The PDK used here is ASAP7 with modified .lib files: the timing, capacitance and power values were changed, while the .lef, .gds and wire RC files are unchanged. All results below are for the modified .lib, and differ from what the original PDK gives.

`config.mk`:
```
export PLATFORM = asap7
export DESIGN_NAME = router_dst_reader
export DESIGN_NICKNAME = d
export VERILOG_FILES = /design/src/rtl/router_pkg.sv /design/src/rtl/rd_skid_fifo.sv /design/src/rtl/router_dst_reader.sv
export SDC_FILE = /design/constraint.sdc
export NUM_CORES = 1
export LEC_CHECK = 0
export BUFFER_PORTS_ARGS = -buffer_cell BUFx2_ASAP7_75t_R
export CAP_MARGIN = 20
export CORE_UTILIZATION = 45
export CORNER = WC
export DETAILED_ROUTE_END_ITERATION = 8
export GPL_ROUTABILITY_DRIVEN = 0
export PLACE_DENSITY = 0.75
export REMOVE_ABC_BUFFERS = 1
export SLEW_MARGIN = 25
export SYNTH_ARGS = -nofsm -noshare
export SYNTH_HDL_FRONTEND = slang
export SYNTH_HIERARCHICAL = 1
export SYNTH_MINIMUM_KEEP_SIZE = 0
export SYNTH_SLANG_ARGS = --single-unit
export WC_NLDM_LIB_FILES = /design/modified/asap7sc7p5t_AO_RVT_SS_nldm_211120.lib /design/modified/asap7sc7p5t_INVBUF_RVT_SS_nldm_220122.lib /design/modified/asap7sc7p5t_OA_RVT_SS_nldm_211120.lib /design/modified/asap7sc7p5t_SIMPLE_RVT_SS_nldm_211120.lib /design/modified/asap7sc7p5t_SEQ_RVT_SS_nldm_220123.lib
```
`constraint.sdc`:
```
# times in ps, capacitances in fF
create_clock -name i_clock -period 2520 [get_ports i_clock]
set_clock_uncertainty 20 [all_clocks]
set_input_delay 126 -clock i_clock [delete_from_list [all_inputs] [get_ports i_clock]]
set_output_delay 126 -clock i_clock [all_outputs]
set_load 1 [all_outputs]
```
`src/rtl/router_pkg.sv`:
```
// Shared types for the router destination-side reader: header field widths,
// reader FSM states and header field extraction helpers.
package router_pkg;
  localparam int PKT_LEN_W  = 6;
  localparam int PKT_ADDR_W = 2;

  typedef enum logic [1:0] {IDLE, HDR_RD, HDR_WAIT, BODY} rd_state_e;

  function automatic logic [PKT_LEN_W-1:0] pkt_hdr_len(input logic [7:0] hdr);
    return hdr[7:2];
  endfunction

  function automatic logic [PKT_ADDR_W-1:0] pkt_hdr_addr(input logic [7:0] hdr);
    return hdr[1:0];
  endfunction
endpackage

```
`src/rtl/rd_skid_fifo.sv`:
```
// Payload skid FIFO: synchronous, push/pop same cycle, zero-latency read of the head entry.
// No internal backpressure; the producer keeps it from overflowing using o_count.
module rd_skid_fifo #(
  parameter int DEPTH = 4,
  parameter int W     = 9,
  localparam int AW   = $clog2(DEPTH),
  localparam int CW   = AW + 1
) (
  input  logic          i_clock,
  input  logic          i_reset,
  input  logic          i_push,
  input  logic [W-1:0]  i_push_dat,
  input  logic          i_pop,
  output logic [W-1:0]  o_pop_dat,
  output logic [CW-1:0] o_count,
  output logic          o_empty
);
  logic [W-1:0]  r_mem [DEPTH];
  logic [AW-1:0] r_wr_ptr;
  logic [AW-1:0] r_rd_ptr;
  logic [CW-1:0] r_count;

  always_ff @(posedge i_clock) begin
    if (i_reset) begin
      r_wr_ptr <= '0;
      r_rd_ptr <= '0;
      r_count  <= '0;
      for (int i = 0; i < DEPTH; i++) r_mem[i] <= '0;
    end else begin
      if (i_push) begin
        r_mem[r_wr_ptr] <= i_push_dat;
        r_wr_ptr        <= r_wr_ptr + 1'b1;
      end
      if (i_pop) r_rd_ptr <= r_rd_ptr + 1'b1;
      case ({i_push, i_pop})
        2'b10:   r_count <= r_count + 1'b1;
        2'b01:   r_count <= r_count - 1'b1;
        default: r_count <= r_count;
      endcase
    end
  end

  assign o_pop_dat = r_mem[r_rd_ptr];
  assign o_count   = r_count;
  assign o_empty   = (r_count == '0);
endmodule

```
`src/rtl/router_dst_reader.sv`:
```
// Drains one router output port: header, len payload bytes, parity; payload out as ready/valid.
// Read latency 1 cycle; reads are throttled by skid credit so out_ready low stops reads.
module router_dst_reader
  import router_pkg::*;
#(
  parameter int START_DLY  = 0,
  parameter int STALL_MAX  = 64,
  parameter int SKID_DEPTH = 4
) (
  input  logic                  i_clock,
  input  logic                  i_reset,
  input  logic                  i_valid_out,
  input  logic [7:0]            i_data_out,
  output logic                  o_read_enb,
  output logic [7:0]            o_out_data,
  output logic                  o_out_valid,
  input  logic                  i_out_ready,
  output logic                  o_out_last,
  output logic                  o_hdr_valid,
  output logic [PKT_LEN_W-1:0]  o_hdr_len,
  output logic [PKT_ADDR_W-1:0] o_hdr_addr,
  output logic                  o_pkt_done,
  output logic                  o_parity_err,
  output logic                  o_pkt_abort
);
  localparam int CW  = $clog2(SKID_DEPTH) + 1;
  localparam int WDW = $clog2(STALL_MAX + 1);

  rd_state_e             r_state;
  logic [4:0]            r_dly_cnt;
  logic                  r_inflight;
  logic [PKT_LEN_W:0]    r_rem_issue;
  logic [PKT_LEN_W:0]    r_rem_rx;
  logic [7:0]            r_acc;
  logic [WDW-1:0]        r_stall_cnt;
  logic                  r_hdr_valid;
  logic [PKT_LEN_W-1:0]  r_hdr_len;
  logic [PKT_ADDR_W-1:0] r_hdr_addr;
  logic                  r_pkt_done;
  logic                  r_parity_err;
  logic                  r_pkt_abort;

  logic          w_issue_ok;
  logic          w_credit_ok;
  logic          w_rd;
  logic          w_start;
  logic          w_push;
  logic [8:0]    w_push_dat;
  logic          w_pop;
  logic [8:0]    w_skid_dat;
  logic [CW-1:0] w_count;
  logic          w_empty;
  logic          w_stall_fire;

  always_comb begin
    w_issue_ok   = (r_state == HDR_RD) || ((r_state == BODY) && (r_rem_issue != '0));
    // Bytes already queued plus the one still in the read pipe must leave room for one more.
    w_credit_ok  = ({1'b0, w_count} + {{CW{1'b0}}, r_inflight}) <= (CW+1)'(SKID_DEPTH - 2);
    w_rd         = w_issue_ok && i_valid_out && w_credit_ok;
    w_start      = i_valid_out && (({1'b0, r_dly_cnt} + 6'd1) >= 6'(START_DLY));
    w_push       = (r_state == BODY) && r_inflight && (r_rem_rx != 7'd1);
    w_push_dat   = {(r_rem_rx == 7'd2), i_data_out};
    w_pop        = !w_empty && i_out_ready;
    w_stall_fire = ((r_state == HDR_WAIT) || (r_state == BODY)) && !r_inflight &&
                   (r_stall_cnt == WDW'(STALL_MAX - 1));
  end

  always_ff @(posedge i_clock) begin
    if (i_reset) begin
      r_state      <= IDLE;
      r_dly_cnt    <= '0;
      r_inflight   <= 1'b0;
      r_rem_issue  <= '0;
      r_rem_rx     <= '0;
      r_acc        <= '0;
      r_stall_cnt  <= '0;
      r_hdr_valid  <= 1'b0;
      r_hdr_len    <= '0;
      r_hdr_addr   <= '0;
      r_pkt_done   <= 1'b0;
      r_parity_err <= 1'b0;
      r_pkt_abort  <= 1'b0;
    end else begin
      r_inflight   <= w_rd;
      r_hdr_valid  <= 1'b0;
      r_pkt_done   <= 1'b0;
      r_parity_err <= 1'b0;
      r_pkt_abort  <= 1'b0;

      if ((r_state == HDR_WAIT) || (r_state == BODY))
        r_stall_cnt <= r_inflight ? '0 : r_stall_cnt + 1'b1;
      else
        r_stall_cnt <= '0;

      case (r_state)
        IDLE: begin
          if (!i_valid_out) begin
            r_dly_cnt <= '0;
          end else if (w_start) begin
            r_dly_cnt <= '0;
            r_state   <= HDR_RD;
          end else if (r_dly_cnt != 5'h1f) begin
            r_dly_cnt <= r_dly_cnt + 1'b1;
          end
        end
        HDR_RD: begin
          if (w_rd) r_state <= HDR_WAIT;
        end
        HDR_WAIT: begin
          if (r_inflight) begin
            r_hdr_len   <= pkt_hdr_len(i_data_out);
            r_hdr_addr  <= pkt_hdr_addr(i_data_out);
            r_hdr_valid <= 1'b1;
            r_acc       <= i_data_out;
            r_rem_issue <= {1'b0, pkt_hdr_len(i_data_out)} + 7'd1;
            r_rem_rx    <= {1'b0, pkt_hdr_len(i_data_out)} + 7'd1;
            r_state     <= BODY;
          end
        end
        BODY: begin
          if (w_rd) r_rem_issue <= r_rem_issue - 1'b1;
          if (r_inflight) begin
            if (r_rem_rx == 7'd1) begin
              r_pkt_done   <= 1'b1;
              r_parity_err <= (r_acc != i_data_out);
              r_state      <= IDLE;
            end else begin
              r_acc    <= r_acc ^ i_data_out;
              r_rem_rx <= r_rem_rx - 1'b1;
            end
          end
        end
        default: r_state <= IDLE;
      endcase

      // Watchdog only fires with nothing in flight, so it never races a byte capture.
      if (w_stall_fire) begin
        r_pkt_done  <= 1'b1;
        r_pkt_abort <= 1'b1;
        r_state     <= IDLE;
        r_rem_issue <= '0;
        r_rem_rx    <= '0;
      end
    end
  end

  rd_skid_fifo #(.DEPTH(SKID_DEPTH), .W(9)) u_skid (
    .i_clock    (i_clock),
    .i_reset    (i_reset),
    .i_push     (w_push),
    .i_push_dat (w_push_dat),
    .i_pop      (w_pop),
    .o_pop_dat  (w_skid_dat),
    .o_count    (w_count),
    .o_empty    (w_empty)
  );

  assign o_read_enb   = w_rd;
  assign o_out_valid  = !w_empty;
  assign o_out_data   = w_skid_dat[7:0];
  assign o_out_last   = w_skid_dat[8];
  assign o_hdr_valid  = r_hdr_valid;
  assign o_hdr_len    = r_hdr_len;
  assign o_hdr_addr   = r_hdr_addr;
  assign o_pkt_done   = r_pkt_done;
  assign o_parity_err = r_parity_err;
  assign o_pkt_abort  = r_pkt_abort;
endmodule
```
`asap7_excerpts/config.mk`:
```
# From asap7/config.mk (excerpt)
# The design's config.mk overrides what is set with ?=.
export DONT_USE_CELLS          = *x1p*_ASAP7* *xp*_ASAP7*
export DONT_USE_CELLS          += SDF* ICG*
export PLACE_DENSITY ?= 0.60
export MIN_ROUTING_LAYER       ?= M2
export MIN_CLK_ROUTING_LAYER   ?= M4
export MAX_ROUTING_LAYER       ?= M7
```
`asap7_excerpts/tech.lef`:
```
# From asap7/lef/asap7_tech_1x_201209.lef (excerpt)
LAYER M1
  TYPE ROUTING ;
  DIRECTION VERTICAL ;
  PITCH 0.036 ;
  WIDTH 0.018 ;
END M1
LAYER M2
  TYPE ROUTING ;
  DIRECTION HORIZONTAL ;
  WIDTH 0.018 ;
  PITCH 0.045 0.036 ;
END M2
LAYER M3
  TYPE ROUTING ;
  DIRECTION VERTICAL ;
  PITCH 0.036 ;
  WIDTH 0.018 ;
END M3
LAYER M4
  TYPE ROUTING ;
  DIRECTION HORIZONTAL ;
  PITCH 0.048 ;
  WIDTH 0.024 ;
END M4
LAYER M5
  TYPE ROUTING ;
  DIRECTION VERTICAL ;
  PITCH 0.048 ;
  WIDTH 0.024 ;
END M5
LAYER M6
  TYPE ROUTING ;
  DIRECTION HORIZONTAL ;
  PITCH 0.064 ;
  WIDTH 0.032 ;
END M6
LAYER M7
  TYPE ROUTING ;
  DIRECTION VERTICAL ;
  PITCH 0.064 ;
  WIDTH 0.032 ;
  TYPE ROUTING ;
  DIRECTION VERTICAL ;
END M7
# From asap7/lef/asap7sc7p5t_28_R_1x_220121a.lef (excerpt)
SITE asap7sc7p5t
  CLASS CORE ;
  SIZE 0.054 BY 0.270 ;
END asap7sc7p5t
```
`asap7_excerpts/setRC.tcl`:
```
# From asap7/setRC.tcl (excerpt)
# Resistance in kohm and capacitance in fF, per um of wire. Final timing uses extracted values instead.
set_layer_rc -layer M2 -resistance 4.62311E-02 -capacitance 1.84542E-01
set_layer_rc -layer M3 -resistance 3.63251E-02 -capacitance 1.53955E-01
set_layer_rc -layer M4 -resistance 2.03083E-02 -capacitance 1.89434E-01
set_layer_rc -layer M5 -resistance 1.93005E-02 -capacitance 1.71593E-01
set_layer_rc -layer M6 -resistance 1.18619E-02 -capacitance 1.76146E-01
set_layer_rc -layer M7 -resistance 1.25311E-02 -capacitance 1.47030E-01
set_wire_rc -signal -resistance 3.23151E-02 -capacitance 1.73323E-01
set_wire_rc -clock -resistance 5.13971E-02 -capacitance 1.44549E-01
```
`asap7_excerpts/modified/cells.lib`:
```
/* Modified .lib (not the original ASAP7 values) */
/* Excerpt of the modified library that the flow read. Cells: for some kinds of gate, the type with
   the most instances after synthesis of the first run. It also covers part of the worst setup path
   after layout of the first run. Some of that path's arcs have their delay table, with only the
   index points near the path's slews and loads. Of an arc's conditions, only those that set its
   delay on the path are kept. Further tables are examples, with their first few index points only.
   Units and nominal conditions, the same in each file, are given once. Other cells, attributes and
   tables are omitted. */
/* /design/modified/asap7sc7p5t_AO_RVT_SS_nldm_211120.lib (modified) */
library (asap7sc7p5t_AO_RVT_SS_nldm_211120) {
  delay_model : table_lookup;
  capacitive_load_unit (1,ff);
  leakage_power_unit : "1pW";
  time_unit : "1ps";
  voltage_unit : "1V";
  nom_voltage : 0.63;
  lu_table_template (delay_template_7x7_x1) {
    variable_1 : input_net_transition;
    variable_2 : total_output_net_capacitance;
  }
  cell (AO21x1_ASAP7_75t_R) {
    area : 0.08748;
    leakage_power () {
      value : 718.006;
    }
    pin (Y) {
      direction : output;
      function : "(A1 * A2) + (B)";
      max_capacitance : 46.08;
      timing () {
        related_pin : "A1";
        timing_sense : positive_unate;
        timing_type : combinational;
        cell_rise (delay_template_7x7_x1) {
          index_1 ("5, 10");
          index_2 ("0.72, 1.44");
          values ( \
            "41.2111, 49.9805", \
            "43.32, 52.0946" \
          );
        }
      }
    }
    pin (A1) {
      direction : input;
      capacitance : 0.622552;
    }
    pin (A2) {
      direction : input;
      capacitance : 0.639185;
    }
    pin (B) {
      direction : input;
      capacitance : 0.640261;
    }
  }
}
/* /design/modified/asap7sc7p5t_INVBUF_RVT_SS_nldm_220122.lib (modified) */
library (asap7sc7p5t_INVBUF_RVT_SS_nldm_211120) {
  lu_table_template (delay_template_7x7_x1) {
    variable_1 : input_net_transition;
    variable_2 : total_output_net_capacitance;
  }
  cell (BUFx2_ASAP7_75t_R) {
    area : 0.0729;
    leakage_power () {
      value : 1659.59;
    }
    pin (Y) {
      direction : output;
      function : "A";
      max_capacitance : 92.16;
      timing () {
        related_pin : "A";
        timing_sense : positive_unate;
        timing_type : combinational;
        cell_fall (delay_template_7x7_x1) {
          index_1 ("20, 40");
          index_2 ("11.52, 23.04, 46.08");
          values ( \
            "91.214, 133.964, 218.933", \
            "101.636, 144.286, 229.198" \
          );
        }
      }
    }
    pin (A) {
      direction : input;
      capacitance : 0.59767;
    }
  }
  cell (INVx1_ASAP7_75t_R) {
    area : 0.04374;
    leakage_power () {
      value : 509.154;
    }
    pin (Y) {
      direction : output;
      function : "!A";
      max_capacitance : 46.08;
      timing () {
        related_pin : "A";
        timing_sense : negative_unate;
        timing_type : combinational;
        cell_rise (delay_template_7x7_x1) {
          index_1 ("20, 40");
          index_2 ("5.76, 11.52, 23.04");
          values ( \
            "74.8943, 132.643, 248.242", \
            "86.8945, 144.467, 259.645" \
          );
        }
      }
    }
    pin (A) {
      direction : input;
      capacitance : 0.711882;
    }
  }
}
/* /design/modified/asap7sc7p5t_OA_RVT_SS_nldm_211120.lib (modified) */
library (asap7sc7p5t_OA_RVT_SS_nldm_211120) {
  lu_table_template (delay_template_7x7_x1) {
    variable_1 : input_net_transition;
    variable_2 : total_output_net_capacitance;
  }
  power_lut_template (power_template_7x7_x1) {
    variable_1 : input_transition_time;
    variable_2 : total_output_net_capacitance;
  }
  cell (OA211x2_ASAP7_75t_R) {
    area : 0.11664;
    leakage_power () {
      value : 1257.04;
    }
    pin (Y) {
      direction : output;
      function : "(A1 * B * C) + (A2 * B * C)";
      max_capacitance : 92.16;
      timing () {
        related_pin : "B";
        timing_sense : positive_unate;
        timing_type : combinational;
        when : "(A1 * !A2 * C)";
        cell_rise (delay_template_7x7_x1) {
          index_1 ("80, 160");
          index_2 ("1.44, 2.88");
          values ( \
            "72.8819, 81.3093", \
            "88.9741, 97.7285" \
          );
        }
      }
      internal_power () {
        related_pin : "C";
        when : "(!A1 * A2 * B)";
        rise_power (power_template_7x7_x1) {
          index_1 ("5, 10");
          index_2 ("1.44, 2.88, 5.76");
          values ( \
            "0.154298, 0.158342, 0.164091", \
            "0.153573, 0.157628, 0.163431" \
          );
        }
      }
    }
    pin (A1) {
      direction : input;
      capacitance : 0.520396;
    }
    pin (A2) {
      direction : input;
      capacitance : 0.553613;
    }
    pin (B) {
      direction : input;
      capacitance : 0.419683;
    }
    pin (C) {
      direction : input;
      capacitance : 0.431429;
    }
  }
}
/* /design/modified/asap7sc7p5t_SIMPLE_RVT_SS_nldm_211120.lib (modified) */
library (asap7sc7p5t_SIMPLE_RVT_SS_nldm_211120) {
  lu_table_template (delay_template_7x7_x1) {
    variable_1 : input_net_transition;
    variable_2 : total_output_net_capacitance;
  }
  power_lut_template (power_template_7x7_x1) {
    variable_1 : input_transition_time;
    variable_2 : total_output_net_capacitance;
  }
  cell (AND2x2_ASAP7_75t_R) {
    area : 0.08748;
    leakage_power () {
      value : 1716.43;
    }
    pin (Y) {
      direction : output;
      function : "(A * B)";
      max_capacitance : 92.16;
    }
    pin (A) {
      direction : input;
      capacitance : 0.528045;
    }
    pin (B) {
      direction : input;
      capacitance : 0.578658;
    }
  }
  cell (AND3x1_ASAP7_75t_R) {
    area : 0.08748;
    pin (Y) {
      direction : output;
      function : "(A * B * C)";
      max_capacitance : 46.08;
      timing () {
        related_pin : "C";
        timing_sense : positive_unate;
        timing_type : combinational;
        cell_fall (delay_template_7x7_x1) {
          index_1 ("40, 80, 160");
          index_2 ("0.72, 1.44");
          values ( \
            "62.0372, 69.4891", \
            "78.3062, 86.2498", \
            "99.6301, 108.111" \
          );
        }
      }
    }
    pin (A) {
      direction : input;
      capacitance : 0.647428;
    }
    pin (B) {
      direction : input;
      capacitance : 0.603137;
    }
    pin (C) {
      direction : input;
      capacitance : 0.602205;
    }
  }
  cell (NAND2x1_ASAP7_75t_R) {
    area : 0.08748;
    leakage_power () {
      value : 693.532;
    }
    pin (Y) {
      direction : output;
      function : "(!A) + (!B)";
      max_capacitance : 46.08;
      timing () {
        related_pin : "B";
        timing_sense : negative_unate;
        timing_type : combinational;
        cell_rise (delay_template_7x7_x1) {
          index_1 ("80, 160");
          index_2 ("0.72, 1.44");
          values ( \
            "60.3153, 77.0519", \
            "80.8929, 104.028" \
          );
        }
      }
      internal_power () {
        related_pin : "B";
        rise_power (power_template_7x7_x1) {
          index_1 ("5, 10, 20");
          index_2 ("0.72, 1.44");
          values ( \
            "0.143996, 0.1485", \
            "0.138082, 0.143721", \
            "0.133489, 0.136531" \
          );
        }
      }
    }
    pin (A) {
      direction : input;
      capacitance : 0.980393;
    }
    pin (B) {
      direction : input;
      capacitance : 0.979911;
    }
  }
  cell (NOR2x1_ASAP7_75t_R) {
    area : 0.08748;
    leakage_power () {
      value : 689.79;
    }
    pin (Y) {
      direction : output;
      function : "(!A * !B)";
      max_capacitance : 46.08;
      timing () {
        related_pin : "A";
        timing_sense : negative_unate;
        timing_type : combinational;
        cell_rise (delay_template_7x7_x1) {
          index_1 ("5, 10");
          index_2 ("0.72, 1.44, 2.88");
          values ( \
            "15.3392, 20.4543, 30.5729", \
            "17.1345, 22.2875, 32.4477" \
          );
        }
      }
    }
    pin (A) {
      direction : input;
      capacitance : 1.07183;
    }
    pin (B) {
      direction : input;
      capacitance : 1.08945;
    }
  }
  cell (OR3x1_ASAP7_75t_R) {
    area : 0.08748;
    leakage_power () {
      value : 913.322;
    }
    pin (Y) {
      direction : output;
      function : "(A) + (B) + (C)";
      max_capacitance : 46.08;
      timing () {
        related_pin : "A";
        timing_sense : positive_unate;
        timing_type : combinational;
        cell_fall (delay_template_7x7_x1) {
          index_1 ("20, 40, 80, 160");
          index_2 ("0.72, 1.44");
          values ( \
            "61.8142, 69.7149", \
            "69.7417, 77.5934", \
            "83.2078, 91.7215", \
            "101.927, 110.401" \
          );
        }
      }
    }
    pin (A) {
      direction : input;
      capacitance : 0.488769;
    }
    pin (B) {
      direction : input;
      capacitance : 0.454704;
    }
    pin (C) {
      direction : input;
      capacitance : 0.455167;
    }
  }
  cell (XNOR2x2_ASAP7_75t_R) {
    area : 0.16038;
    leakage_power () {
      value : 2886.36;
    }
    pin (Y) {
      direction : output;
      function : "(A * B) + (!A * !B)";
      max_capacitance : 92.16;
      timing () {
        related_pin : "A";
        timing_sense : positive_unate;
        timing_type : combinational;
        when : "B";
        cell_rise (delay_template_7x7_x1) {
          index_1 ("5, 10");
          index_2 ("1.44, 2.88");
          values ( \
            "45.1163, 53.4425", \
            "46.9886, 55.3178" \
          );
        }
      }
    }
    pin (A) {
      direction : input;
      capacitance : 0.75784;
    }
    pin (B) {
      direction : input;
      capacitance : 0.721384;
    }
  }
}
/* /design/modified/asap7sc7p5t_SEQ_RVT_SS_nldm_220123.lib (modified) */
library (asap7sc7p5t_SEQ_RVT_SS_nldm_220123) {
  lu_table_template (delay_template_7x7) {
    variable_1 : input_net_transition;
    variable_2 : total_output_net_capacitance;
  }
  power_lut_template (passive_power_template_7x1) {
    variable_1 : input_transition_time;
  }
  cell (DFFHQNx1_ASAP7_75t_R) {
    area : 0.2916;
    leakage_power () {
      value : 2550.07;
    }
    pin (QN) {
      direction : output;
      function : "IQN";
      max_capacitance : 46.08;
      timing () {
        related_pin : "CLK";
        timing_sense : non_unate;
        timing_type : rising_edge;
        cell_fall (delay_template_7x7) {
          index_1 ("40, 80");
          index_2 ("5.76, 11.52");
          values ( \
            "226.263, 284.286", \
            "246.022, 304.065" \
          );
        }
      }
    }
    pin (CLK) {
      direction : input;
      capacitance : 0.397508;
      internal_power () {
        when : "(!D * !QN)";
        fall_power (passive_power_template_7x1) {
          index_1 ("5, 10, 20");
          values ( \
            "0.62731, 0.624387, 0.618692" \
          );
        }
      }
    }
    pin (D) {
      direction : input;
      capacitance : 0.467006;
    }
    ff (IQN,IQNN) {
      clocked_on : "CLK";
      next_state : "!D";
    }
  }
}
```
(results with the modified .lib)
Use of the excerpt's cells after synthesis of the first run
{"cell_type": "DFFHQNx1", "n": 89, "total_area_um2": 25.952}
{"cell_type": "OA211x2", "n": 59, "total_area_um2": 6.882}
{"cell_type": "NAND2x1", "n": 56, "total_area_um2": 4.899}
{"cell_type": "INVx1", "n": 51, "total_area_um2": 2.231}
{"cell_type": "AO21x1", "n": 46, "total_area_um2": 4.024}
{"cell_type": "NOR2x1", "n": 35, "total_area_um2": 3.062}
{"cell_type": "AND2x2", "n": 25, "total_area_um2": 2.187}
{"cell_type": "BUFx2", "n": 22, "total_area_um2": 1.604}
{"cell_type": "AND3x1", "n": 21, "total_area_um2": 1.837}
{"cell_type": "OR3x1", "n": 17, "total_area_um2": 1.487}
{"cell_type": "XNOR2x2", "n": 14, "total_area_um2": 2.245}
{"cell_type": "other types (24)", "n": 106, "total_area_um2": 13.239}
{"cell_type": "total", "n": 541, "total_area_um2": 69.649}

Cell delays on the worst setup path of the routed design of the first run
With extracted wires. A load is pins plus wire; the timer also models wire resistance, so a delay can differ from the table's value at that load.
{"block": "layout_path_start", "kind": "flip-flop to flip-flop", "launch_clock_arrival_ps": 153.4}
{"cell_type": "DFFHQNx1", "arc": "CLK to QN", "edges": "rise to fall", "input_wire_delay_ps": 0.0, "input_slew_ps": 57.1, "fanout": 7, "load_fF": 6.26, "arc_delay_ps": 239.5, "t_out_ps": 393.0}
{"cell_type": "AND5x2", "arc": "C to Y", "edges": "fall to fall", "input_wire_delay_ps": 0.3, "input_slew_ps": 164.2, "fanout": 3, "load_fF": 2.57, "arc_delay_ps": 159.6, "t_out_ps": 552.9}
{"cell_type": "AND3x1", "arc": "C to Y", "edges": "fall to fall", "input_wire_delay_ps": 0.2, "input_slew_ps": 44.9, "fanout": 2, "load_fF": 1.41, "arc_delay_ps": 71.2, "t_out_ps": 624.2}
{"cell_type": "OR3x1", "arc": "B to Y", "edges": "fall to fall", "input_wire_delay_ps": 0.1, "input_slew_ps": 42.6, "fanout": 1, "load_fF": 0.78, "arc_delay_ps": 72.8, "t_out_ps": 697.1}
{"cell_type": "INVx1", "arc": "A to Y", "edges": "fall to rise", "input_wire_delay_ps": 0.1, "input_slew_ps": 32.6, "fanout": 6, "load_fF": 6.55, "arc_delay_ps": 89.9, "t_out_ps": 787.1}
{"cell_type": "INVx3", "arc": "A to Y", "edges": "rise to fall", "input_wire_delay_ps": 0.8, "input_slew_ps": 159.8, "fanout": 5, "load_fF": 3.62, "arc_delay_ps": 61.3, "t_out_ps": 849.1}
{"cell_type": "OR3x1", "arc": "A to Y", "edges": "fall to fall", "input_wire_delay_ps": 0.3, "input_slew_ps": 72.0, "fanout": 1, "load_fF": 0.62, "arc_delay_ps": 79.3, "t_out_ps": 928.7}
{"cell_type": "BUFx2", "arc": "A to Y", "edges": "fall to fall", "input_wire_delay_ps": 0.0, "input_slew_ps": 29.0, "fanout": 19, "load_fF": 16.20, "arc_delay_ps": 112.2, "t_out_ps": 1040.9}
{"cell_type": "NAND2x1", "arc": "B to Y", "edges": "fall to rise", "input_wire_delay_ps": 2.6, "input_slew_ps": 140.6, "fanout": 1, "load_fF": 0.68, "arc_delay_ps": 74.7, "t_out_ps": 1118.2}
{"cell_type": "OA211x2", "arc": "B to Y", "edges": "rise to rise", "input_wire_delay_ps": 0.1, "input_slew_ps": 85.5, "fanout": 1, "load_fF": 0.60, "arc_delay_ps": 69.0, "t_out_ps": 1187.3}
{"block": "layout_path_end", "t_arrival_ps": 1187.4, "required_time_ps": 2617.2, "path_slack_ps": 1429.8}

(results with the modified .lib)
==> impl_summary.md, run 1 <==
Critical path
In this run the critical register-to-register path is launched from r_rem_rx[3]$_SDFFE_PP0P_. The type of the worst setup path is reg2reg. On the worst path, the slowest cell contributes a delay of approximately 240 ps. The kind of end point of the critical path is a flop. The cell with the biggest individual delay on the critical path is DFFHQNx1. Walking the worst path, the cells encountered are AND5x2 -> AND3x1 -> OR3x1 -> INVx1 -> INVx3 -> OR3x1 -> BUFx2 -> NAND2x1 -> OA211x2. The required time at the endpoint of the critical path is approximately 2600 ps. The launch point of the critical path is r_rem_rx[3]$_SDFFE_PP0P_. The type of origin of the critical path is a flop.

The number of cells on the worst reg-to-reg path is 9. The kind of cell with the highest combined delay along the critical path is simple AND/OR/NAND/NOR gates. The most common cell type on the critical path is OR3x1. For the worst setup path, the data arrival time is around 1200 ps. The critical path buffer and inverter count is 3.

Of all nets on the critical path, the largest fanout is 19. The critical path depth is 9.

STA
Final hold analysis gives a worst-case slack of 25.71 ps. The maximum clock rate is slightly above 0.9 GHz. The ratio of final minimum period to clock period is 43.26%. Setup repair after global routing left no endpoint under its margin. The number of hold violations in the final report came to 0.

The worst slew slack as a fraction of its limit is around 30%. The final-report setup violation count is 0. The transition time at the pin with the least slew margin is 226.2 ps. The final setup TNS is 0 ps.

Counting I/O delays and the setup requirement, the final critical path takes 1090 ps. The number of max-slew violations in the final report came to 0.

Worst hold path
In this run the most critical hold path is launched from i_data_out[1]. The worst hold-check path type is in2reg. Counting instances, the worst hold path has a depth of 2.

Clock network
The count of buffers added by post-CTS timing repair for setup is 0. In this run, CTS created clock tree buffers numbering 9. The clock passes through at most 2 buffers.

After clock tree synthesis, the flow added hold-fix buffers numbering 0. Clock tree synthesis found a total of about 90 sinks. The register clock-pin slew on the reported worst setup and hold paths is 66 ps. TritonCTS built the clock tree. The cell at the root of the clock tree is BUFx4. After clock tree synthesis, the repair step resized 0 gates. At the later pin of the worst-skew pair, clock insertion delay measures 156 ps. The H-tree was split into 3 levels.

Placed design
During placement, the flow inserted port buffers numbering 34. Summing all placed instances gives a cell area of approximately 72 um2. The HPWL after detailed placement is 855.9 um.

GRT
Global routing consumed, over all layers together, 7.281% of the routing resources. Summed over all layers, the global routing overflow is 0. The first global-routing pass estimated between 2000 and 2500 um of wire.

The largest net degree at the start of global routing is 27. The number of global-route vias before repair came to 4458.

Detailed routing
For this block, the via count after detailed routing is 4690. The mean number of vias per cell is about 7.1. The detail route stage leaves a number of antenna-violating nets equal to 0.

The first detailed-routing pass took 4 iterations. After detailed routing, the wire length on M2 is ~520 um. The wire length on M3 is 582 um. After detailed routing, the average wire length per cell comes to 1.854 um.

The detailed router finished its first iteration with 95 violations. The number of DRC violations after detailed routing is 0. The final layout contains routed wiring with a total length of between 1000 and 1500 um. The M4 wire length is 89 um.

Yosys
The post-synthesis instance area is 69.65 um2. The dominant cell by count in the synthesized netlist is DFFHQNx1. For this run, the leading register cell type out of synthesis is DFFHQNx1. Counting flops and latches in the post-synthesis netlist gives 89. The sequential-to-total area share from yosys stat is 37.26%.

After synthesis, the cell types taking the most area are DFFHQNx1, OA211x2, NAND2x1, AO21x1, NOR2x1. Yosys printed 33 warnings. The post-synthesis cell count is 541.

DFFHQNx1 takes more of the synthesized area than any other cell. The post-synthesis async set-or-reset flop share is 0%. The average instance in the mapped netlist occupies 0.1287 um2. The commonest cells after synthesis are DFFHQNx1, OA211x2, NAND2x1.

The fraction of synthesized cell area taken by the top area cell type is 37.26%. After synthesis, the netlist uses 35 different library cells.

Floorplan
The floorplan core area is 150.2 um2. The number of placement rows is 45. The initial core utilization is 46.36%. In this run the vertical extent of the chip is 14.44 um. The width of the die is 14.44 um. The die footprint is ~210 um2. The count of boundary I/O pins is 35.

Power and ir drop
The power density normalized to cell area is 1145 nW/um2. The worst-case IR drop observed on VDD is 0.0002971 V. For this design the static power due to leakage is 694.5 nW.

Finish
The repair_antennas step left the layout with diodes totalling 0. The post-route cell area is 73.24 um2. The area growth from synthesis to layout is 5.149%. Of the cells placed in the final design, the portion with a size suffix greater than 1 is 36.68%. The number of nets in the finished design is 574. The area of all sequential standard cells is approximately 26 um2. Summing all multi-input logic gate instances after layout gives 37.19 um2. The filler cell count is 733.

Run status
The run finished with clean final reports.

Run
The tool flagged a number of max-cap violations equal to 0.
-- layout make-up --
cell class                      count  share of cell area (%)
Multi-Input combinational cell    361                   50.79
Sequential cell                    89                   35.52
Timing Repair Buffer               48                   4.838
Tap cell                           90                   3.584
Inverter                           53                   3.245
Clock buffer                       11                   1.513
Clock inverter                      5                  0.5176
-- flip-flops by register name, indices dropped and copies added (netlist names), named ones only --
name	cells
u_skid/r_mem	36
r_acc	8
r_rem_issue	7
r_rem_rx	7
r_stall_cnt	7
o_hdr_len	6
u_skid/o_count	3
o_hdr_addr	2
r_state	2
u_skid/r_rd_ptr	2
u_skid/r_wr_ptr	2
o_hdr_valid	1
o_parity_err	1
o_pkt_abort	1
o_pkt_done	1
r_inflight	1
-- worst paths after layout --
check	endpoint	slack (ps)
hold reg to reg	flop	180
hold / removal	u_skid/r_mem[0][1]$_SDFFCE_PN0P_	26
setup / recovery	u_skid/r_mem[3][1]$_DFFE_PP_	1430
setup reg to reg	u_skid/r_mem[3][1]$_DFFE_PP_	1430
-- per-layer routing --
metal,track usage (%),vias up,part of all wire (%)
M3,14.35,223,48
M6,0,0,0
M7,0,-,0
M2,17.18,2542,43
M4,2.169,30,7.3
M1,-,1895,-
M5,1.749,0,2.2
-- layout by cell type (no fill, tap or decap), drive strengths merged --
| master | netlist | final |
|---|---|---|
| AND4 | 7 | 7 |
| AND3 | 21 | 21 |
| NAND3 | 1 | 1 |
| NOR3 | 2 | 2 |
| OA211 | 59 | 59 |
| OR5 | 3 | 3 |
| AOI211 | 1 | 1 |
| OR4 | 3 | 3 |
| AND5 | 3 | 3 |
| DFFHQN | 89 | 89 |
| XNOR2 | 14 | 14 |
| NOR2 | 35 | 35 |
| AO21 | 46 | 46 |
| OA21 | 25 | 25 |
| NAND2 | 57 | 57 |
| BUF | 38 | 59 |
| AND2 | 25 | 25 |
| OR2 | 7 | 7 |
| AO32 | 3 | 3 |
| OA33 | 1 | 1 |
| INV | 53 | 58 |
| OR3 | 17 | 17 |
| AOI21 | 15 | 15 |
| OAI21 | 4 | 4 |
| AOI22 | 8 | 8 |
| XOR2 | 4 | 4 |
-- where the power goes --
group	switching, mW	internal (mW)
Sequential	0.00157	0.0484
Combinational	0.00704	0.00646
Clock	0.0108	0.00892
Total	0.0194	0.0637
-- kinds of logic after synthesis --
kind of cell	count (synthesis)	synth area share, %
AOI/OAI and AO/OA	162	25.14
xor gates and xnor gates	18	4.145
buffers and inverters	91	9.336
DFF	89	37.26
and+or+nand+nor	181	24.12
-- through the flow --
step                utilization, %  total power [mW]  instances  setup slack, ps
finish                       48.74           0.08384        657             1430
floorplan                        -           0.06270        503             1417
global route                 48.74           0.08599        657             1391
detailed placement           47.71           0.06616        640             1448
global placement             47.53           0.06590        637             1477
CTS                          48.69           0.08428        656             1431
Power figures use the tool's default switching activity.
==> run 2: changes to the inputs <==
==> constraint.sdc (replaced) <==
# times in ps, capacitances in fF
create_clock -name i_clock -period 1100 [get_ports i_clock]
set_clock_uncertainty 20 [all_clocks]
set_input_delay 55 -clock i_clock [delete_from_list [all_inputs] [get_ports i_clock]]
set_output_delay 55 -clock i_clock [all_outputs]
set_load 1 [all_outputs]
(results with the modified .lib)
==> impl_summary.md, run 2 (synthesis results as in run 1) <==
Finish
The share of layout cells above drive strength 1 is 38.32%. In the layout the commonest cells are DFFHQNx1, OA211x2, BUFx2, NAND2x1, INVx1. The library cell used most frequently in the layout, excluding fill and tap cells, is DFFHQNx1. The register with the most flip-flops in the layout has 36 of them. The number of antenna diodes in the final layout is 0.

The largest register by flop count is u_skid/r_mem. At the end of the flow, the number of nets in the layout was 589. Relative to the synthesized area, the layout overhead comes to 6.949%.

The count of non-filler cells in the finished layout is around 670. The layout has 750 filler cells. The largest registers in the layout are u_skid/r_mem x36, r_acc x8.

Critical path
The worst setup path is captured at a flop. For the worst setup path, the data required time is 1198 ps. The depth of the worst register-to-register path is 9. The critical-path maximum fanout is 18.

The type of origin of the critical path is a flop. The worst setup path is of the reg2reg kind. In this run the worst setup path begins at r_rem_rx[4]$_SDFFE_PP0P_. The worst endpoint data arrival time is between 1000 and 1500 ps. In this run the critical register-to-register path is launched from r_rem_rx[4]$_SDFFE_PP0P_.

Detailed routing
Using the TritonRoute via totals, the vias-per-cell ratio works out to 7.030. The count of nets left with antenna violations once routing finished came out at 0. The total iterations of the first detailed-routing run is 4.

The routed wire length per instance is approximately 1.9 um. The M4 wire length is ~99 um. The number of DRC violations after detailed routing is 0. The starting DRC count in detailed routing is 135. The total number of vias is 4724. For this block, wires on M2 add up to 506 um. After detailed routing, the total wire length is approximately 1300 um. The routed design uses around 640 um of M3 wire.

Clock network
The register clock-pin slew on the reported worst setup and hold paths is 58 ps. The clock latency of the later-clocked register in the worst-skew pair is 158 ps. The cell at the root of the clock tree is BUFx4. The count of cells resized by post-cts repair is 0. The TritonCTS clock tree is done. After clock tree synthesis, the setup repair step added 0 buffers. The longest clock path from root to sink contains 2 buffers. The number of levels in the clock H-tree is 3. Counting every sink on the clock net gives 89. After clock tree synthesis, the flow added hold-fix buffers numbering 10.

The number of clock buffers added by TritonCTS is 9.

Run status
The run finished with clean final reports.

STA
At the pin with the least slew margin, the transition time is 221.7 ps. After routing, the total negative slack on setup checks comes to 0 ps. The worst path in the final design needs a cycle of 1031 ps, including I/O delays and setup.

The number of max-slew violations in the final report came to 0. For this run, the top clock speed supported by timing is 0.9695 GHz. Headroom to the max-slew limit came out at 30.71%.

The final-report setup violation count is 0. The number of hold violations in the final report was 0. After layout, the worst path uses 93.77% of the clock period. Setup repair after global routing left no endpoint under its margin.

Floorplan
The number of placement rows is 45. 35 I/O pins were placed. For this configuration, the core starts out at a cell density of between 40% and 50%. The width of the die is 14.44 um.

The die covers 208.5 um2. The core region is 150.2 um2. The height of the chip is 14.44 um.

Power and ir drop
Power spread over the standard cell area amounts to 2634 nW/um2. The post-layout total power is 0.1962 mW. For this design the static power due to leakage is 714.5 nW. VDD sags by at most around 0.00098 V.

Placed design
Including well taps, the total number of placed cells is 644. The HPWL after detailed placement is 884.5 um. The count of input and output buffers is 34.

Worst hold path
The startpoint identified for the worst hold timing path is i_data_out[7]. The cell depth of the worst hold path is 3. The worst hold-check path type is in2reg.

Run
The number of violations of the max-capacitance limit is 0.

GRT
In the global route stage, overall resource usage came out at 7.515%. Entering global routing, the biggest net connects 37 pins. The overflow left after global routing is 0.

The first global-routing pass estimated between 2000 and 2500 um of wire. The number of global-route vias before repair is 4491.
## run 2: cell count changes in the layout (fill, tap and decap cells not counted), sizes merged
cell,change
BUF,+15
## run 2: area by class of cell
| type | count | area (um2) | share of cell area, % |
|---|---|---|---|
| inverters | 53 | 2.377 | 3.190 |
| multi-input cells | 361 | 37.19 | 49.93 |
| flip-flops and latches | 89 | 26.01 | 34.92 |
| repair buffers | 63 | 4.666 | 6.263 |
| clock buffers | 11 | 1.298 | 1.742 |
| well taps | 90 | 2.624 | 3.523 |
| clock inverters | 5 | 0.3208 | 0.4306 |
## run 2: worst max-delay path, stage by stage (launching register included)
cell      delay, ps
DFFHQNx1        219
AND5x2          155
AND3x1           67
OR3x1            72
INVx1            92
INVx3            61
OR3x1            81
BUFx3            90
NAND2x1          64
OA211x2          68
## run 2: per-layer routing
layer | global-route usage (%) | up-vias | share of wire (%)
M1 | - | 1925 | -
M2 | 16.74 | 2565 | 40
M3 | 15.69 | 212 | 51
M4 | 2.358 | 22 | 7.8
M5 | 1.611 | 0 | 1.7
M6 | 0 | 0 | 0
M7 | 0 | - | 0
## run 2: path summary, 6_finish.rpt
check                                                        end  slack [ps]
worst max-delay path            u_skid/r_mem[1][3]$_SDFFCE_PN0P_          69
worst min-delay path                   o_hdr_len[5]$_SDFFE_PP0P_          10
worst max register to register  u_skid/r_mem[1][3]$_SDFFCE_PN0P_          69
worst min register to register                              flop         170
## run 2: stage by stage
step | util (%) | setup WS, ps | area, um2 | hold WS [ps]
after detailed placement | 47.92 | 91.49 | 72.00 | 146.8
after floorplan | - | -2.826 | 65.51 | 19.05
final | 49.58 | 68.52 | 74.49 | 10.31
after global routing | 49.58 | 37.91 | 74.49 | 1.452
after CTS | 49.48 | 72.05 | 74.34 | 0.6003
after global placement | 47.91 | 112.6 | 71.98 | 145.6
## run 2: where the power goes
part           total (mW)  switching, mW  internal [mW]
clock network      0.0490         0.0250         0.0240
registers           0.114        0.00269          0.111
logic              0.0335         0.0175         0.0155
total               0.196         0.0452          0.150
==> run 3: changes to the inputs <==
--- a/config.mk
+++ b/config.mk
@@ -12,6 +12,7 @@
 export DETAILED_ROUTE_END_ITERATION = 8
 export GPL_ROUTABILITY_DRIVEN = 0
 export PLACE_DENSITY = 0.75
+export RECOVER_POWER = 25
 export REMOVE_ABC_BUFFERS = 1
 export SLEW_MARGIN = 25
 export SYNTH_ARGS = -nofsm -noshare
@@ -19,4 +20,5 @@
 export SYNTH_HIERARCHICAL = 1
 export SYNTH_MINIMUM_KEEP_SIZE = 0
 export SYNTH_SLANG_ARGS = --single-unit
+export TNS_END_PERCENT = 20
 export WC_NLDM_LIB_FILES = /design/modified/asap7sc7p5t_AO_RVT_SS_nldm_211120.lib /design/modified/asap7sc7p5t_INVBUF_RVT_SS_nldm_220122.lib /design/modified/asap7sc7p5t_OA_RVT_SS_nldm_211120.lib /design/modified/asap7sc7p5t_SIMPLE_RVT_SS_nldm_211120.lib /design/modified/asap7sc7p5t_SEQ_RVT_SS_nldm_220123.lib
(results with the modified .lib)
==> impl_summary.md, run 3 (synthesis results as in run 1) <==
Run status
The flow ran to the end, and the final reports show no timing, DRC or antenna violations.

Critical path
The worst setup path is captured at a flop. The worst endpoint data arrival time is 1130 ps. Tracing the worst setup path back leads to its startpoint at r_rem_rx[4]$_SDFFE_PP0P_. For the worst setup path, the data required time is 1198 ps. The critical-path maximum fanout is 18. STA classifies the critical path startpoint as a flop. The critical path in this run is classified as reg2reg.

The launch point of the worst reg-to-reg path is r_rem_rx[4]$_SDFFE_PP0P_.

Floorplan
The die is 14.44 um tall. For this configuration, the core starts out at a cell density of ~46%. The region available for standard cell placement spans 150.2 um2. The die covers 208.5 um2.

The number of placement rows is 45. The count of boundary I/O pins is 35. From left edge to right edge, the die measures 14.44 um.

Finish
In the layout the commonest cells are DFFHQNx1, BUFx2, OA211x2, NAND2x1, INVx1. The library cell used most frequently in the layout, excluding fill and tap cells, is DFFHQNx1. More flip-flops sit in one register than any other, and that register is u_skid/r_mem. Cells with a size suffix above 1 make up a little under two fifths of the layout.

The area growth from synthesis to layout is 6.908%. The filler cell count is 752. In the final layout, the registers with the most flip-flops are u_skid/r_mem x36, r_acc x8. The number of nets in the finished design is between 500 and 600.

For this run, the share of the core covered by cells in the final layout is between 40% and 50%. The number of antenna cells inserted is 0. The register with the most flip-flops in the layout has 36 of them.

STA
The transition time at the pin with the least slew margin is ~250 ps. The final critical path takes up 93.78% of the cycle. The number of max-slew violations in the final report is 0.

The number of hold violations in the final report was 0. For this run, the top clock speed supported by timing is approximately 0.97 GHz. Setup slack on the critical path of the routed design comes to approximately 68 ps. The final critical delay including setup and external delays is ~1000 ps.

Setup repair after global routing left no endpoint under its margin. Setup violations remaining at the end of the flow were counted as 0. In this run the tightest slew margin relative to its limit is 21.65%.

Power and ir drop
IR analysis of the VDD net gives a maximum drop of 0.0009755 V. The power density normalized to cell area is 2637 nW/um2. The post-layout total power is 0.1964 mW.

The analysis attributes to cell leakage a power of 713.6 nW.

Detailed routing
The count of nets left with antenna violations after detail routing is 0. The total wire length is between 1000 and 1500 um. The final route contains 4760 vias.

After detailed routing, the number of vias per cell comes to 7.083. The number of DRC violations after detailed routing is 0. The starting DRC count in detailed routing is roughly 120. The first TritonRoute pass finished after 4 iterations.

After detailed routing, the average wire length per cell comes to 1.888 um.

Placed design
The count of buffers added on input and output ports is 34. The setup slack at placement is 91.49 ps. The HPWL after detailed placement is 884.5 um.

Clock network
The clock latency of the later-clocked register in the worst-skew pair is about 160 ps. The longest clock path from root to sink contains 2 buffers. TritonCTS built the clock tree. The total clock buffers created by CTS is 9. The cell at the root of the clock tree is BUFx4.

The number of clock sinks is 89. Post-CTS timing repair inserted 0 buffers for setup. After clock tree synthesis, the clock-pin slew on the worst setup and hold paths is 59 ps. The number of levels in the clock H-tree is 3. The count of cells resized by post-cts repair is 0.

GRT
Entering global routing, the biggest net connects 37 pins. The number of global-route vias before repair is 4491. The first-pass GRT wire length is 2070 um. The overflow left after global routing is 0. In the global route stage, overall resource usage came out at 7.515%.

Worst hold path
The startpoint of the most critical hold path is i_data_out[7]. The worst hold-check path type is in2reg.

Run
The number of violations of the max-capacitance limit is 0.
run 3: changes by cell type in the layout (fill, tap and decap cells not counted):
cell and change:
BUFx2 +1, BUFx3 -1, INVx1 +1, INVx2 -1
run 3: area by class of cell:
class | count | area (um2) | area share (%)
clock inverters | 5 | 0.3208 | 0.4308
repair buffers | 63 | 4.651 | 6.246
multi-input cells | 361 | 37.19 | 49.95
inverters | 53 | 2.362 | 3.172
clock buffers | 11 | 1.298 | 1.743
well taps | 90 | 2.624 | 3.525
flip-flops and latches | 89 | 26.01 | 34.93
run 3: metrics by stage:
step	cells	cell area [um2]	TNS, ps	hold WS, ps
after floorplan	503	65.51	-26.19	19.05
after global placement	644	71.98	0	145.6
after detailed placement	644	72.00	0	146.8
after CTS	670	74.34	0	0.6003
after global routing	672	74.46	0	1.452
final	672	74.46	0	11.14
run 3: worst max-delay path, stage by stage, from the launching register on:
cell and delay (ps):
DFFHQNx1 219, AND5x2 155, AND3x1 67, OR3x1 72, INVx1 92, INVx3 61
OR3x1 81, BUFx3 91, NAND2x1 64, OA211x2 68
run 3: path summary, 6_finish.rpt:
path	end	slack, ps	cells past startpoint
max	u_skid/r_mem[1][3]$_SDFFCE_PN0P_	68	9
min	u_skid/r_mem[0][7]$_SDFFCE_PN0P_	11	3
max reg2reg	u_skid/r_mem[1][3]$_SDFFCE_PN0P_	68	9
min reg2reg	flop	171	2
run 3: power breakdown:
part           leakage, nW  internal (mW)  switching, mW
Combinational          507         0.0154         0.0175
Sequential             184          0.111        0.00268
Clock                 22.8         0.0240         0.0252
run 3: what timing repair did:
item | in CTS | in global routing
setup endpoints to repair | 0 | 0
hold buffers | 10 | 2
endpoints found under the hold margin | 44 | 6
run 3: layer usage:
metal	routed length, um	vias to the layer above	part of all wire (%)	GRT usage, %
M7	0	-	0	0
M4	92	23	7.2	2.358
M3	638	210	50	15.69
M5	21	0	1.7	1.611
M1	-	1925	-	-
M6	0	0	0	0
M2	516	2602	41	16.74
